[src/rtl/dcache_port_arbiter.sv]
`default_nettype none
// ============================================================================
//  Module   : dcache_port_arbiter
//  Purpose  : Shares the single DCache request port between two requesters
//             (0 = LoadStoreQueue, 1 = auxiliary/debug master). Round-robin
//             arbitration into one registered issue stage. Reads are retagged
//             with an internal tag so both masters may reuse ldstIDs; returning
//             read data is routed back to the owner with its original ID.
//  Ports    : clk, rst (async, active-low)
//             rq_valid/rq_rw/rq_id/rq_addr/rq_wdata  -> requests, per requester
//             rq_stall                               <- combinational back-pressure
//             rs_valid/rs_id/rs_data                 <- read responses
//             mem_rd/mem_wr/mem_id/mem_addr/mem_wdata <- registered cache request
//             mem_stall                              -> cache back-pressure
//             mem_ready/mem_rid/mem_rdata            -> cache read return
//             tag_err                                <- sticky unknown-tag flag
//  Revision : 1.0 - initial release
// ============================================================================
module dcache_port_arbiter #(
    parameter int ID_W   = 4,
    parameter int ADDR_W = 32,
    parameter int DATA_W = 32
) (
    input  logic                  clk,
    input  logic                  rst,
    input  logic [1:0]            rq_valid,
    input  logic [1:0]            rq_rw,
    input  logic [2*ID_W-1:0]     rq_id,
    input  logic [2*ADDR_W-1:0]   rq_addr,
    input  logic [2*DATA_W-1:0]   rq_wdata,
    output logic [1:0]            rq_stall,
    output logic [1:0]            rs_valid,
    output logic [ID_W-1:0]       rs_id,
    output logic [DATA_W-1:0]     rs_data,
    output logic                  mem_rd,
    output logic                  mem_wr,
    output logic [ID_W-1:0]       mem_id,
    output logic [ADDR_W-1:0]     mem_addr,
    output logic [DATA_W-1:0]     mem_wdata,
    input  logic                  mem_stall,
    input  logic                  mem_ready,
    input  logic [ID_W-1:0]       mem_rid,
    input  logic [DATA_W-1:0]     mem_rdata,
    output logic                  tag_err
);

    localparam int c_NTAGS = 1 << ID_W;

    // Tag pool state: busy bit plus owner/original-ID per tag.
    logic [c_NTAGS-1:0]   r_busy;
    logic                 r_owner [c_NTAGS];
    logic [ID_W-1:0]      r_tid   [c_NTAGS];

    // Requester favoured when both are eligible; starts at requester 0 and
    // moves to the other requester after every actual grant.
    logic                 r_rr;

    // Issue register
    logic                 r_mem_rd;
    logic                 r_mem_wr;
    logic [ID_W-1:0]      r_mem_id;
    logic [ADDR_W-1:0]    r_mem_addr;
    logic [DATA_W-1:0]    r_mem_wdata;

    // Response register
    logic [1:0]           r_rs_valid;
    logic [ID_W-1:0]      r_rs_id;
    logic [DATA_W-1:0]    r_rs_data;
    logic                 r_tag_err;

    logic [ID_W-1:0]      w_free_tag;
    logic                 w_free_any;
    logic [1:0]           w_elig;
    logic [1:0]           w_grant;
    logic                 w_win;
    logic                 w_any_grant;
    logic                 w_sel_rw;
    logic [ID_W-1:0]      w_sel_id;
    logic [ADDR_W-1:0]    w_sel_addr;
    logic [DATA_W-1:0]    w_sel_wdata;
    logic                 w_alloc;
    logic                 w_rsp_hit;
    logic                 w_rsp_miss;
    logic [c_NTAGS-1:0]   w_busy_nxt;

    // Lowest-index free tag: scan downward so the last hit is the lowest.
    always_comb begin
        w_free_tag = '0;
        w_free_any = 1'b0;
        for (int i = c_NTAGS - 1; i >= 0; i--) begin
            if (!r_busy[i]) begin
                w_free_tag = ID_W'(i);
                w_free_any = 1'b1;
            end
        end
    end

    // Writes are posted and need no tag; reads need one. Eligibility depends
    // only on registered tag state, so mem_ready never reaches rq_stall.
    assign w_elig = rq_valid & (rq_rw | {2{w_free_any}}) & {2{~mem_stall}};

    always_comb begin
        w_grant = 2'b00;
        w_win   = 1'b0;
        case (w_elig)
            2'b01: begin
                w_grant = 2'b01;
                w_win   = 1'b0;
            end
            2'b10: begin
                w_grant = 2'b10;
                w_win   = 1'b1;
            end
            2'b11: begin
                w_win   = r_rr;
                w_grant = r_rr ? 2'b10 : 2'b01;
            end
            default: begin
                w_grant = 2'b00;
                w_win   = 1'b0;
            end
        endcase
    end

    assign w_any_grant = |w_grant;
    assign rq_stall    = rq_valid & ~w_grant;

    assign w_sel_rw    = w_win ? rq_rw[1]                    : rq_rw[0];
    assign w_sel_id    = w_win ? rq_id[2*ID_W-1:ID_W]        : rq_id[ID_W-1:0];
    assign w_sel_addr  = w_win ? rq_addr[2*ADDR_W-1:ADDR_W]  : rq_addr[ADDR_W-1:0];
    assign w_sel_wdata = w_win ? rq_wdata[2*DATA_W-1:DATA_W] : rq_wdata[DATA_W-1:0];

    assign w_alloc    = w_any_grant & ~w_sel_rw;
    assign w_rsp_hit  = mem_ready &  r_busy[mem_rid];
    assign w_rsp_miss = mem_ready & ~r_busy[mem_rid];

    // A returning tag is busy and the allocated tag is free, so they are
    // always different and both updates apply in the same cycle.
    always_comb begin
        w_busy_nxt = r_busy;
        if (w_rsp_hit) begin
            w_busy_nxt[mem_rid] = 1'b0;
        end
        if (w_alloc) begin
            w_busy_nxt[w_free_tag] = 1'b1;
        end
    end

    // Issue stage: frozen (strobes included) while the cache stalls.
    always_ff @(posedge clk or negedge rst) begin
        if (!rst) begin
            r_mem_rd    <= 1'b0;
            r_mem_wr    <= 1'b0;
            r_mem_id    <= '0;
            r_mem_addr  <= '0;
            r_mem_wdata <= '0;
            r_rr        <= 1'b0;
        end else if (!mem_stall) begin
            r_mem_rd <= w_any_grant & ~w_sel_rw;
            r_mem_wr <= w_any_grant &  w_sel_rw;
            if (w_any_grant) begin
                r_mem_id    <= w_sel_rw ? '0 : w_free_tag;
                r_mem_addr  <= w_sel_addr;
                r_mem_wdata <= w_sel_wdata;
                r_rr        <= ~w_win;
            end
        end
    end

    // Tag pool
    always_ff @(posedge clk or negedge rst) begin
        if (!rst) begin
            r_busy <= '0;
            for (int i = 0; i < c_NTAGS; i++) begin
                r_owner[i] <= 1'b0;
                r_tid[i]   <= '0;
            end
        end else begin
            r_busy <= w_busy_nxt;
            if (w_alloc) begin
                r_owner[w_free_tag] <= w_win;
                r_tid[w_free_tag]   <= w_sel_id;
            end
        end
    end

    // Response routing
    always_ff @(posedge clk or negedge rst) begin
        if (!rst) begin
            r_rs_valid <= 2'b00;
            r_rs_id    <= '0;
            r_rs_data  <= '0;
            r_tag_err  <= 1'b0;
        end else begin
            r_rs_valid <= 2'b00;
            if (w_rsp_hit) begin
                r_rs_valid <= {r_owner[mem_rid], ~r_owner[mem_rid]};
                r_rs_id    <= r_tid[mem_rid];
                r_rs_data  <= mem_rdata;
            end
            if (w_rsp_miss) begin
                r_tag_err <= 1'b1;
            end
        end
    end

    assign mem_rd    = r_mem_rd;
    assign mem_wr    = r_mem_wr;
    assign mem_id    = r_mem_id;
    assign mem_addr  = r_mem_addr;
    assign mem_wdata = r_mem_wdata;
    assign rs_valid  = r_rs_valid;
    assign rs_id     = r_rs_id;
    assign rs_data   = r_rs_data;
    assign tag_err   = r_tag_err;

endmodule
`default_nettype wire

[config.mk]
export PLATFORM = asap7
export DESIGN_NAME = dcache_port_arbiter
export DESIGN_NICKNAME = d
export VERILOG_FILES = /design/src/rtl/dcache_port_arbiter.sv
export SDC_FILE = /design/constraint.sdc
export NUM_CORES = 1
export LEC_CHECK = 0
export BUFFER_PORTS_ARGS = -buffer_cell BUFx4_ASAP7_75t_R
export CAP_MARGIN = 0
export CORE_MARGIN = 1
export CORE_UTILIZATION = 55
export CORNER = TC
export CTS_CLUSTER_DIAMETER = 8
export CTS_CLUSTER_SIZE = 16
export DETAILED_ROUTE_END_ITERATION = 8
export PLACE_DENSITY = 0.91
export SLEW_MARGIN = 20
export SYNTH_ARGS = -nofsm -noshare
export SYNTH_HDL_FRONTEND = slang
export SYNTH_SLANG_ARGS = --single-unit
[constraint.sdc]
# times in ps, capacitances in fF
create_clock -name clk -period 465 [get_ports clk]
set_input_delay 69.75 -clock clk [delete_from_list [all_inputs] [get_ports clk]]
set_output_delay 69.75 -clock clk [all_outputs]
set_load 5 [all_outputs]
* Yosys cells after proc, flatten, opt, wreduce, memory -nomap -nowiden
Cells that the tools add are included.
** Storage, ports and cells
- Input bits :: 180
- Bits in registers :: 206
- Output and inout port bits :: 111
- Logic and storage cells :: 138
** Cells by class
- Equality and inequality tests :: 3
- Bitwise logic cells :: 19
- Reductions and logical operators :: 5
- Mux-type cells :: 61
- Order comparisons :: 7
** Operators with widths (number)
- $mux W4 :: 21
- $bwmux W64 :: 1
- $mux W32 :: 2
- $mux W16 :: 2
- $mux W1 :: 23
- $and A16 B16 Y16 :: 1
- $bmux W4 S4 :: 1
- $bwmux W16 :: 1
- $demux W4 S4 :: 1
- $not A16 Y16 :: 1
- $or A16 B16 Y16 :: 1
- $demux W1 S4 :: 3
- $ge A5 B5 Y1 const B :: 2
- $lt A4 B5 Y1 const B :: 2
- $not A4 Y5 :: 2
- $bmux W1 S4 :: 2
- $ge A4 B1 Y1 const B :: 2
- $and A2 B2 Y2 :: 3
- $pmux W2 S3 :: 1
- $lt A5 B1 Y1 const B :: 1
- $not A1 Y1 :: 5
- $and A1 B1 Y1 :: 4
- $eq A2 B2 Y1 const B :: 2
- $mux W2 :: 2
- 7 further kinds :: 9

* Logic depth before layout (Yosys ltp)
Gate-level depths: netlist (run 1).
- Depth in word-level cells :: 25
- Mapped depth :: 11
- Mapped depth without buffers :: 7

* Least setup slack after synthesis (run 1)
OpenSTA, ideal clock, no wires.
- Path kind :: reg2out
- From :: reg r_busy[4]
- To :: out rq_stall[0]
- Cell stages (with the launch flop) :: 10
- Buffers on the path :: 3
- Slack :: 40.7 ps
- Data arrival time :: 354.6 ps
- Data required time :: 395.2 ps
- Cell sequence :: DFFASRHQNx1 OR4x1 OR4x1 BUFx6f OA211x2 BUFx6f NAND2x2 AND2x2 BUFx6f NOR2x1
** Between the ends
- Cells in the longest elaborated chain, start to end :: 12
- Elaborated cells between the ends (all ways) :: 14
- Those cells by class :: eq/ne (3); mux (6); bitwise (5)
** RTL lines
- from (decl) :: RTL line 50 : logic [c_NTAGS-1:0] r_busy;
- from (signal assigned) :: RTL line 179 : r_busy <= w_busy_nxt;
- $mux W1 * (5 in series) :: RTL line 91 : if (!r_busy[i]) begin
- $or A2 B2 Y2 * :: RTL line 100 : assign w_elig = rq_valid & (rq_rw | {2{w_free_any}}) & {2{~mem_stall}};
- $and A2 B2 Y2 * (2 in series) :: RTL line 100
- $eq A2 B2 Y1 / $eq A2 B1 Y1 (equally long branches) :: RTL line 105 : case (w_elig)
- $pmux W2 S3 * :: RTL line 105
- $not A2 Y2 * :: RTL line 126 : assign rq_stall = rq_valid & ~w_grant;
- $and A2 B2 Y2 * :: RTL line 126
- to (decl) :: RTL line 31 : output logic [1:0] rq_stall,
Mark *: on every way between the ends. The rest lies on a longest branch, timed or not.

* Worst setup path after layout (run 1)
- From :: reg r_busy[12]
- To :: out rq_stall[0]
** Between the ends
- Cells in the longest elaborated chain, start to end :: 20
- Elaborated cells between the ends (all ways) :: 22
- Those cells by class :: eq/ne (3); mux (14); bitwise (5)
** RTL lines (RTL line)
- $mux W1 * (13 in series) :: 91
- $or A2 B2 Y2 * :: 100
- $and A2 B2 Y2 * (2 in series) :: 100
- $eq A2 B2 Y1 / $eq A2 B1 Y1 (equally long branches) :: 105
- $pmux W2 S3 * :: 105
- $not A2 Y2 * :: 126
- $and A2 B2 Y2 * :: 126
Marks and branches as above.

==> results of run 1 <==
[stage by stage]
step	power, W	area, um2
finish	0.00203	203
global route	0.00209	203
CTS	0.00202	203
detailed placement	0.00171	197
global placement	0.00170	197
floorplan	0.00148	169
[what timing repair did]
item	CTS	global route
setup buffers	17	3
pin swaps	8	4
hold endpoints to repair	2	5
endpoints found under the setup margin	2	1
hold buffers	1	5
resized for setup	7	0
[kinds of logic after synthesis]
group | share of synthesized area (%)
simple gates | 19.2
buf+inv | 8.78
flops | 48.9
other cells | 0.0274
compound gates | 23.1
[cells in the mapped netlist, drive strengths merged]
cell type	number
AND2	73
OR2	10
AO211	1
AO221	2
AND3	48
OR5	4
TIEHI	1
AOI21	9
OAI21	13
BUF	82
DFFASRHQN	206
OA211	40
OA31	1
AO22	3
AND5	1
OA21	111
AND4	1
OA22	3
AO32	41
NOR2	14
OR4	12
OR3	56
AO21	126
INV	166
AOI211	2
NAND3	3
NAND2	122
AO31	2
[flip-flops by register name, indices dropped and copies added, names as in the netlist]
signal	flops
mem_wr	1
r_busy	16
mem_addr	32
r_tid	64
rs_valid	2
rs_id	4
rs_data	32
mem_rd	1
mem_wdata	32
tag_err	1
r_rr	1
mem_id	4
r_owner	16
[worst min-delay path by stage]
stage / start / endpoint / slack, ps / cells past startpoint
floorplan: rst / mem_addr[0] / 49 / 0
CTS: rq_wdata[1] / mem_wdata[1] / 2 / 2
global route: rq_addr[22] / mem_addr[22] / 0.2 / 2
finish: rst / mem_addr[16] / 1 / 2
global placement: tag_err / tag_err / 56 / 1
detailed placement: tag_err / tag_err / 56 / 1
[report_power, final]
part           leakage [nW]  internal, W  switching (W)
Clock                  4.42     0.000129       0.000169
Combinational           108     0.000458       0.000494
Sequential             37.7     0.000700      0.0000798
[per-layer routing]
| metal | wire [um] | global-route usage [%] | vias to the layer above |
|---|---|---|---|
| M7 | 0 | 0 | - |
| M6 | 0 | 0 | 0 |
| M5 | 196 | 3.55 | 2 |
| M4 | 720 | 6.17 | 197 |
| M3 | 1890 | 25.9 | 1268 |
| M2 | 1180 | 28.9 | 6795 |
| M1 | - | - | 4607 |
[layout make-up]
| type | instances | area [um2] | area share, % |
|---|---|---|---|
| clock inverters | 3 | 0.496 | 0.244 |
| multi-input cells | 698 | 67.5 | 33.2 |
| inverters | 166 | 7.26 | 3.57 |
| tie cells | 206 | 9.01 | 4.43 |
| well taps | 124 | 3.62 | 1.78 |
| repair buffers | 339 | 34.4 | 16.9 |
| clock buffers | 19 | 3.03 | 1.49 |
| flip-flops and latches | 206 | 78.1 | 38.4 |
==> results.py, run 1 <==
metrics = {
    "run_status": {
        "status": "complete, but fails checks",
        "violations": "negative setup slack",
    },
    "clocking": {
        "clk_path_buf_depth": 3,
        "cts_tree": "built",
        "numCtsBuffers": 17,
        "numClockSinks": 206,
        "htreeDepth": 1,
        "root_buffer": "BUFx4",
        "clk_pin_slew_ps": 21,
        "clock_latency_ps": 94,
    },
    "synth": {
        "avgSynthCellArea_um2": 0.138,
        "synth_area_leader_cell": "DFFASRHQNx1",
        "synth_top_area_share_pct": 48.9,
        "ys_warn_count": 1,
        "synthCells": 1153,
        "synth-seq-cells": 206,
        "syn-cell-area_um2": 160,
        "synth_area_leaders": "DFFASRHQNx1 (49%), OA21x2 (7.1%), AO21x1 (6.7%), NAND2x1 (6.6%), INVx1 (4.5%)",
        "yosysUniqueCellTypes": 33,
        "yosysSeqAreaShare_pct": 48.9,
    },
    "setup_path": {
        "required_ps": 395,
        "r2r_cells": 10,
        "r2r-end": "r_tid[20]",
        "crit_family": "simple AND/OR/NAND/NOR gates",
        "worstPathArrival_ps": 396,
        "crit_top_cell": "BUFx6f",
        "worstPathCellList": "OR4x1 > OR4x2 > BUFx6f > BUFx12f > OAI21x1 > AOI21x1 > AND2x2 > NOR2x1 > BUFx6f",
        "start_kind": "flip-flop",
        "critPathKind": "flip-flop to output pin",
        "r2r-start": "r_busy[12]",
        "crit_end": "rq_stall[0]",
        "critPathLaunch": "r_busy[12]",
        "worstSetupEndpointType": "output pin",
        "crit_cells": 9,
        "crit_fanout": 4,
        "slowest_delay_ps": 72,
        "reg2reg_slack_ps": 18,
        "cp.buffers_inverters": 3,
        "cp_slowest_cell": "DFFASRHQNx1",
    },
    "place": {
        "io_buffers": 290,
        "dp_hpwl_um": 2900,
        "dpl_worst_slack_ps": 15.5,
        "gp_congestion": 0.629,
        "dp_cells": 1713,
    },
    "timing": {
        "hold_viol_final": 0,
        "clock_skew_ps": 9.66,
        "hold_ws_ps": 1.17,
        "setup_viol": 1,
        "drv_slew": 0,
        "setup_ws_ps": -0.472,
        "maxSlewHeadroom_pct": 29.6,
        "setup-tns-final_ps": -0.472,
        "rsz0062_at_grt": "yes",
        "tightest_slew_ps": 225,
        "clock.fmax_mhz": 2150,
        "final.period_utilization_pct": 100,
        "period_needed_ps": 465,
    },
    "drt": {
        "wl_um": 3990,
        "wl_per_cell_um": 2.27,
        "vias": 12900,
        "drc_errors": 0,
        "vias_per_cell": 7.31,
        "drt-initial-drc-count": 433,
        "drtPass1Iterations": 6,
        "ant_nets": 0,
    },
    "global_route": {
        "track_usage_pct": 13.1,
        "grt_pass1_vias": 11800,
        "grt_max_degree": 82,
        "grt_first_pass_wirelength_um": 6200,
        "gr-total-overflow": 0,
    },
    "floorplan": {
        "rows": 62,
        "dieWidth_um": 19.0,
        "core_area_um2": 285,
        "num_io_pins": 291,
        "initial_core_util_pct": 56.1,
        "die_area_um2": 362,
        "chipHeight_um": 19.0,
    },
    "final_layout": {
        "final_layout_size_suffix_gt1_share_pct": 37.2,
        "final_util_pct": 71.4,
        "fill_cells": 1305,
        "final-instance-count-excl-fill": 1761,
        "final_nets": 1814,
        "layout_common_cells": "BUFx4 (291), DFFASRHQNx1 (206), TIEHIx1 (206)",
        "area_delta_synth_final_pct": 27.4,
        "layout.cells.most_common": "BUFx4",
        "n_antenna_cell": 0,
    },
    "worst_hold_path": {
        "min_path_type": "input pin to async pin",
    },
    "pwr": {
        "power_leakage_nw": 150,
        "p_per_area_mw_per_mm2": 9980,
        "ir_worst_vdd_uv": 3820,
    },
    "flow_run": {
        "maxCapViolations": 0,
    },
}
(Power assumes the default switching activity.)
==> run 2: changes to the inputs <==
Settings changed: RECOVER_POWER set to 25, SKIP_LAST_GASP set to 1.
==> run 2 against run 1 <==
Compared with the run above: the run ends with max-slew violations, negative setup slack unresolved; via count up 0.11%; combinational power about the same; sequential share of layout area about the same; worst hold slack better by 3.0 ps; utilization down 0.067 points; clock skew down 0.45 ps; die area unchanged; critical path type unchanged.
==> results.py, run 2 (same netlist as run 1, synthesis figures left out) <==
metrics = {
    "clocking": {
        "clk_pin_slew_ps": 21,
        "numCtsBuffers": 17,
        "root_buffer": "BUFx4",
        "clk_path_buf_depth": 3,
        "numClockSinks": 206,
        "htreeDepth": 1,
        "cts_tree": "built",
        "clock_latency_ps": 94,
    },
    "global_route": {
        "grt_max_degree": 82,
        "grt_pass1_vias": 11800,
        "grt_first_pass_wirelength_um": 6200,
        "gr-total-overflow": 0,
        "track_usage_pct": 13.1,
    },
    "timing": {
        "rsz0062_at_grt": "yes",
        "setup_ws_ps": -0.172,
        "drv_slew": 82,
        "tightest_slew_ps": 408,
        "final.period_utilization_pct": 100,
        "hold_viol_final": 0,
        "maxSlewHeadroom_pct": -27.6,
        "clock_skew_ps": 9.21,
        "setup_viol": 1,
        "period_needed_ps": 465,
        "setup-tns-final_ps": -0.172,
        "clock.fmax_mhz": 2150,
    },
    "final_layout": {
        "layout_common_cells": "BUFx4 (291), DFFASRHQNx1 (206), TIEHIx1 (206)",
        "area_delta_synth_final_pct": 27.3,
        "fin_area_um2": 203,
        "n_antenna_cell": 0,
        "final_layout_size_suffix_gt1_share_pct": 37.2,
        "final_nets": 1814,
        "top_register": "r_tid",
        "layout.cells.most_common": "BUFx4",
        "largest_reg_flops": 64,
    },
    "drt": {
        "m4WireLength_um": 719,
        "ant_nets": 0,
        "wl_m2_um": 1190,
        "wl_per_cell_um": 2.27,
        "vias": 12900,
        "vias_per_cell": 7.32,
        "drtPass1Iterations": 6,
        "drc_errors": 0,
        "wl_um": 4000,
        "wl_m3_um": 1900,
        "drt-initial-drc-count": 407,
    },
    "pwr": {
        "power_leakage_nw": 149,
        "power_w": 0.00203,
        "power_frac_clock_pct": 14.7,
        "p_int_w": 0.00129,
        "switchingPower_w": 0.000743,
        "switching_share_pct": 36.6,
        "p_seq_share_pct": 38.5,
        "power_frac_comb_pct": 46.8,
        "p_per_area_mw_per_mm2": 9990,
        "ir_worst_vdd_uv": 3840,
    },
    "floorplan": {
        "dieWidth_um": 19.0,
        "initial_core_util_pct": 56.1,
        "chipHeight_um": 19.0,
        "rows": 62,
        "core_area_um2": 285,
        "die_area_um2": 362,
        "num_io_pins": 291,
    },
    "setup_path": {
        "cp_slowest_cell": "DFFASRHQNx1",
        "reg2reg_slack_ps": 19,
        "start_kind": "flip-flop",
        "worstSetupEndpointType": "output pin",
        "worstPathArrival_ps": 395,
        "crit_fanout": 4,
        "crit_top_cell": "BUFx6f",
        "required_ps": 395,
        "slowest_delay_ps": 72,
        "crit_family": "simple AND/OR/NAND/NOR gates",
        "cp.buffers_inverters": 3,
        "critPathKind": "flip-flop to output pin",
        "worstPathCellList": "OR4x1 > OR4x2 > BUFx6f > BUFx12f > OAI21x1 > AOI21x1 > AND2x2 > NOR2x1 > BUFx6f",
    },
    "run_status": {
        "status": "complete, but fails checks",
        "violations": "max-slew violations, negative setup slack",
    },
    "place": {
        "dpl_worst_slack_ps": 15.5,
        "place_area_um2": 197,
        "io_buffers": 290,
        "gp_congestion": 0.629,
        "dp_hpwl_um": 2900,
    },
    "flow_run": {
        "maxCapViolations": 0,
    },
    "worst_hold_path": {
        "min_path_type": "input pin to flip-flop",
    },
}
## run 2: timing repair
| item | in CTS | in global routing |
|---|---|---|
| pin swaps | 8 | 4 |
| setup buffers | 17 | 3 |
| endpoints found under the setup margin | 2 | 1 |
| endpoints found under the hold margin | 2 | 5 |
| hold buffers | 1 | 5 |
| resized for setup | 7 | 0 |
## run 2: layer usage
metal	track usage, %	share of wire [%]	vias to the layer above
M3	25.9	47	1263
M5	3.55	4.9	2
M4	6.17	18	198
M6	0	0	0
M7	0	0	-
M1	-	-	4607
M2	28.9	30	6813
## run 2: area by class of cell
class	count	area (um2)
multi-input combinational	698	67.5
fill	1306	81.5
inverter	166	7.26
tie	206	9.01
sequential	206	78.1
clock inverter	3	0.496
tap	124	3.62
clock buffer	19	3.03
timing repair buffer	339	34.2
## run 2: final timing paths
path | depth (start not counted) | startpoint | end
setup / recovery | 9 | r_busy[12] | rq_stall[0]
hold / removal | 2 | rq_wdata[23] | mem_wdata[23]
setup reg to reg | 10 | r_busy[12] | r_tid[20]
hold reg to reg | 1 | tag_err | tag_err
max in group asynchronous | 3 | rst | rs_data[6]
min in group asynchronous | 2 | rst | mem_addr[16]
## run 2: per-stage QoR
step,cells,utilization [%],hold WS [ps]
2_1_floorplan,1358,-,48.6
3_3_place_gp,1713,69.3,55.5
3_5_place_dp,1713,69.3,55.9
4_1_cts,1753,71.2,2.14
5_1_grt,1761,71.4,0.151
6_report,1761,71.4,4.20
## run 2: power by group through the flow
stage,logic (W),registers (W),clock network (W)
after global routing,0.000985,0.000788,0.000314
after global placement,0.000899,0.000797,0
after detailed placement,0.000910,0.000801,0
final,0.000951,0.000781,0.000299
after floorplan,0.000685,0.000794,0
after CTS,0.000939,0.000780,0.000300
==> run 3: changes to the inputs <==
--- a/constraint.sdc
+++ b/constraint.sdc
@@ -4,2 +4,2 @@
 set_output_delay 69.75 -clock clk [all_outputs]
-set_load 5 [all_outputs]
+set_load 1 [all_outputs]
==> run 3 against run 2 <==
Compared with the run above: the run now ends clean; utilization shrank 0.40 points; worst hold slack improved by 1.0 ps; sequential cell count stayed put; clock skew decreased by 2.9 ps; critical path depth decreased by 2; power is 6.5% lower; critical endpoint unchanged; register-to-register slack improved by 35 ps; clock power shrank 8.0%.
==> results.py, run 3 (same netlist as run 1, synthesis figures left out) <==
metrics = {
    "setup_path": {
        "start_kind": "flip-flop",
        "critPathKind": "flip-flop to output pin",
        "worstPathArrival_ps": 384,
        "worstSetupEndpointType": "output pin",
        "required_ps": 395,
        "crit_fanout": 4,
    },
    "pwr": {
        "power_leakage_nw": 148,
        "p_per_area_mw_per_mm2": 9390,
        "ir_worst_vdd_uv": 3550,
    },
    "place": {
        "dp_hpwl_um": 2870,
        "place_area_um2": 198,
        "io_buffers": 290,
        "dpl_worst_slack_ps": 15.6,
        "gp_congestion": 0.605,
    },
    "timing": {
        "clock_skew_ps": 6.35,
        "clock.fmax_mhz": 2200,
        "period_needed_ps": 454,
        "tightest_slew_ps": 309,
        "setup_ws_ps": 11.4,
        "setup_viol": 0,
        "final.period_utilization_pct": 97.5,
        "drv_slew": 0,
        "maxSlewHeadroom_pct": 3.59,
        "hold_viol_final": 0,
    },
    "final_layout": {
        "final_nets": 1807,
        "n_antenna_cell": 0,
        "largest_reg_flops": 64,
        "layout_common_cells": "BUFx4 (291), DFFASRHQNx1 (206), TIEHIx1 (206)",
        "top_register": "r_tid",
        "final_layout_size_suffix_gt1_share_pct": 36.9,
        "fill_cells": 1341,
        "fin_area_um2": 202,
        "area_delta_synth_final_pct": 26.6,
        "layout.cells.most_common": "BUFx4",
    },
    "drt": {
        "ant_nets": 0,
        "drt-initial-drc-count": 332,
        "wl_um": 3880,
        "drc_errors": 0,
        "vias_per_cell": 7.26,
        "wl_per_cell_um": 2.21,
        "drtPass1Iterations": 4,
        "vias": 12700,
    },
    "clocking": {
        "cts_tree": "built",
        "clk_path_buf_depth": 3,
        "root_buffer": "BUFx4",
        "numClockSinks": 206,
        "clock_latency_ps": 91,
        "numCtsBuffers": 16,
        "clk_pin_slew_ps": 20,
        "htreeDepth": 1,
    },
    "floorplan": {
        "chipHeight_um": 19.0,
        "rows": 62,
        "dieWidth_um": 19.0,
        "die_area_um2": 362,
        "initial_core_util_pct": 56.1,
        "core_area_um2": 285,
        "num_io_pins": 291,
    },
    "global_route": {
        "m4_usage_pct": 6.06,
        "grt_first_pass_wirelength_um": 6000,
        "grt_pass1_vias": 11400,
        "grtUsagem2_pct": 28.7,
        "use_m3_pct": 24.6,
        "busiest_layer": "M2",
        "gr-total-overflow": 0,
        "track_usage_pct": 12.7,
        "grt_max_degree": 68,
    },
    "run_status": {
        "status": "complete, no violations",
    },
    "worst_hold_path": {
        "min_path_type": "input pin to flip-flop",
    },
    "flow_run": {
        "maxCapViolations": 0,
    },
}
==> run 3: changes by cell type in the layout (fill, tap and decap cells not counted), sizes merged <==
| cell | change |
|---|---|
| CKINVDC | -1 |
| BUF | -6 |
| INV | -2 |
==> run 3: worst max-delay path, stage by stage, from the launching register on <==
cell and delay [ps]:
DFFASRHQNx1 71, OR4x1 46, OR4x2 56, OA211x2 45, NAND2x2 20, AND2x4 26
NOR2x2 9, BUFx4f 20
==> run 3: cell type report <==
type	instances	area, um2	area share, %
Sequential cell	206	78.1	38.6
Multi-Input combinational cell	698	67.7	33.5
Timing Repair Buffer	333	33.6	16.6
Tie cell	206	9.01	4.46
Inverter	166	7.26	3.59
Tap cell	124	3.62	1.79
Clock buffer	19	2.90	1.44
==> run 3: metal layers <==
layer,vias up,share of wire (%),routed length [um]
M3,1271,46,1800
M7,-,0,0
M2,6698,30,1180
M6,0,0,0
M5,2,4.7,183
M4,164,19,718
M1,4591,-,-
==> run 3: per-stage QoR <==
step,total power [W],TNS [ps],cells,utilization (%),hold slack (ps)
after global placement,0.00160,0,1715,69.4,55.3
after global routing,0.00195,-0.867,1752,71.0,0.448
after detailed placement,0.00161,0,1715,69.4,57.4
after CTS,0.00189,0,1746,70.8,0.942
final,0.00190,0,1752,71.0,5.24
after floorplan,0.00138,0,1358,-,48.6
==> run 3: path summary, 6_finish.rpt <==
check	start	to	slack, ps	cells past startpoint
hold reg to reg	tag_err	tag_err	56	1
min in group asynchronous	rst	r_tid[28]	57	2
setup reg to reg	r_busy[12]	r_tid[21]	54	8
hold / removal	rq_wdata[28]	mem_wdata[28]	5	2
max in group asynchronous	rst	rs_data[20]	196	3
setup / recovery	r_busy[12]	rq_stall[0]	11	7
==> run 3: what timing repair did <==
| item | in CTS | in global routing |
|---|---|---|
| hold buffers | 0 | 3 |
| pin swaps | 5 | 5 |
| setup buffers | 12 | 3 |
| gates resized for setup | 1 | 5 |
| hold endpoints to repair | 0 | 18 |
| setup endpoints to repair | 2 | 1 |
==> run 3: where the power goes <==
part	internal, W	switching (W)
logic	0.000453	0.000390
clock network	0.000118	0.000157
registers	0.000701	0.0000789
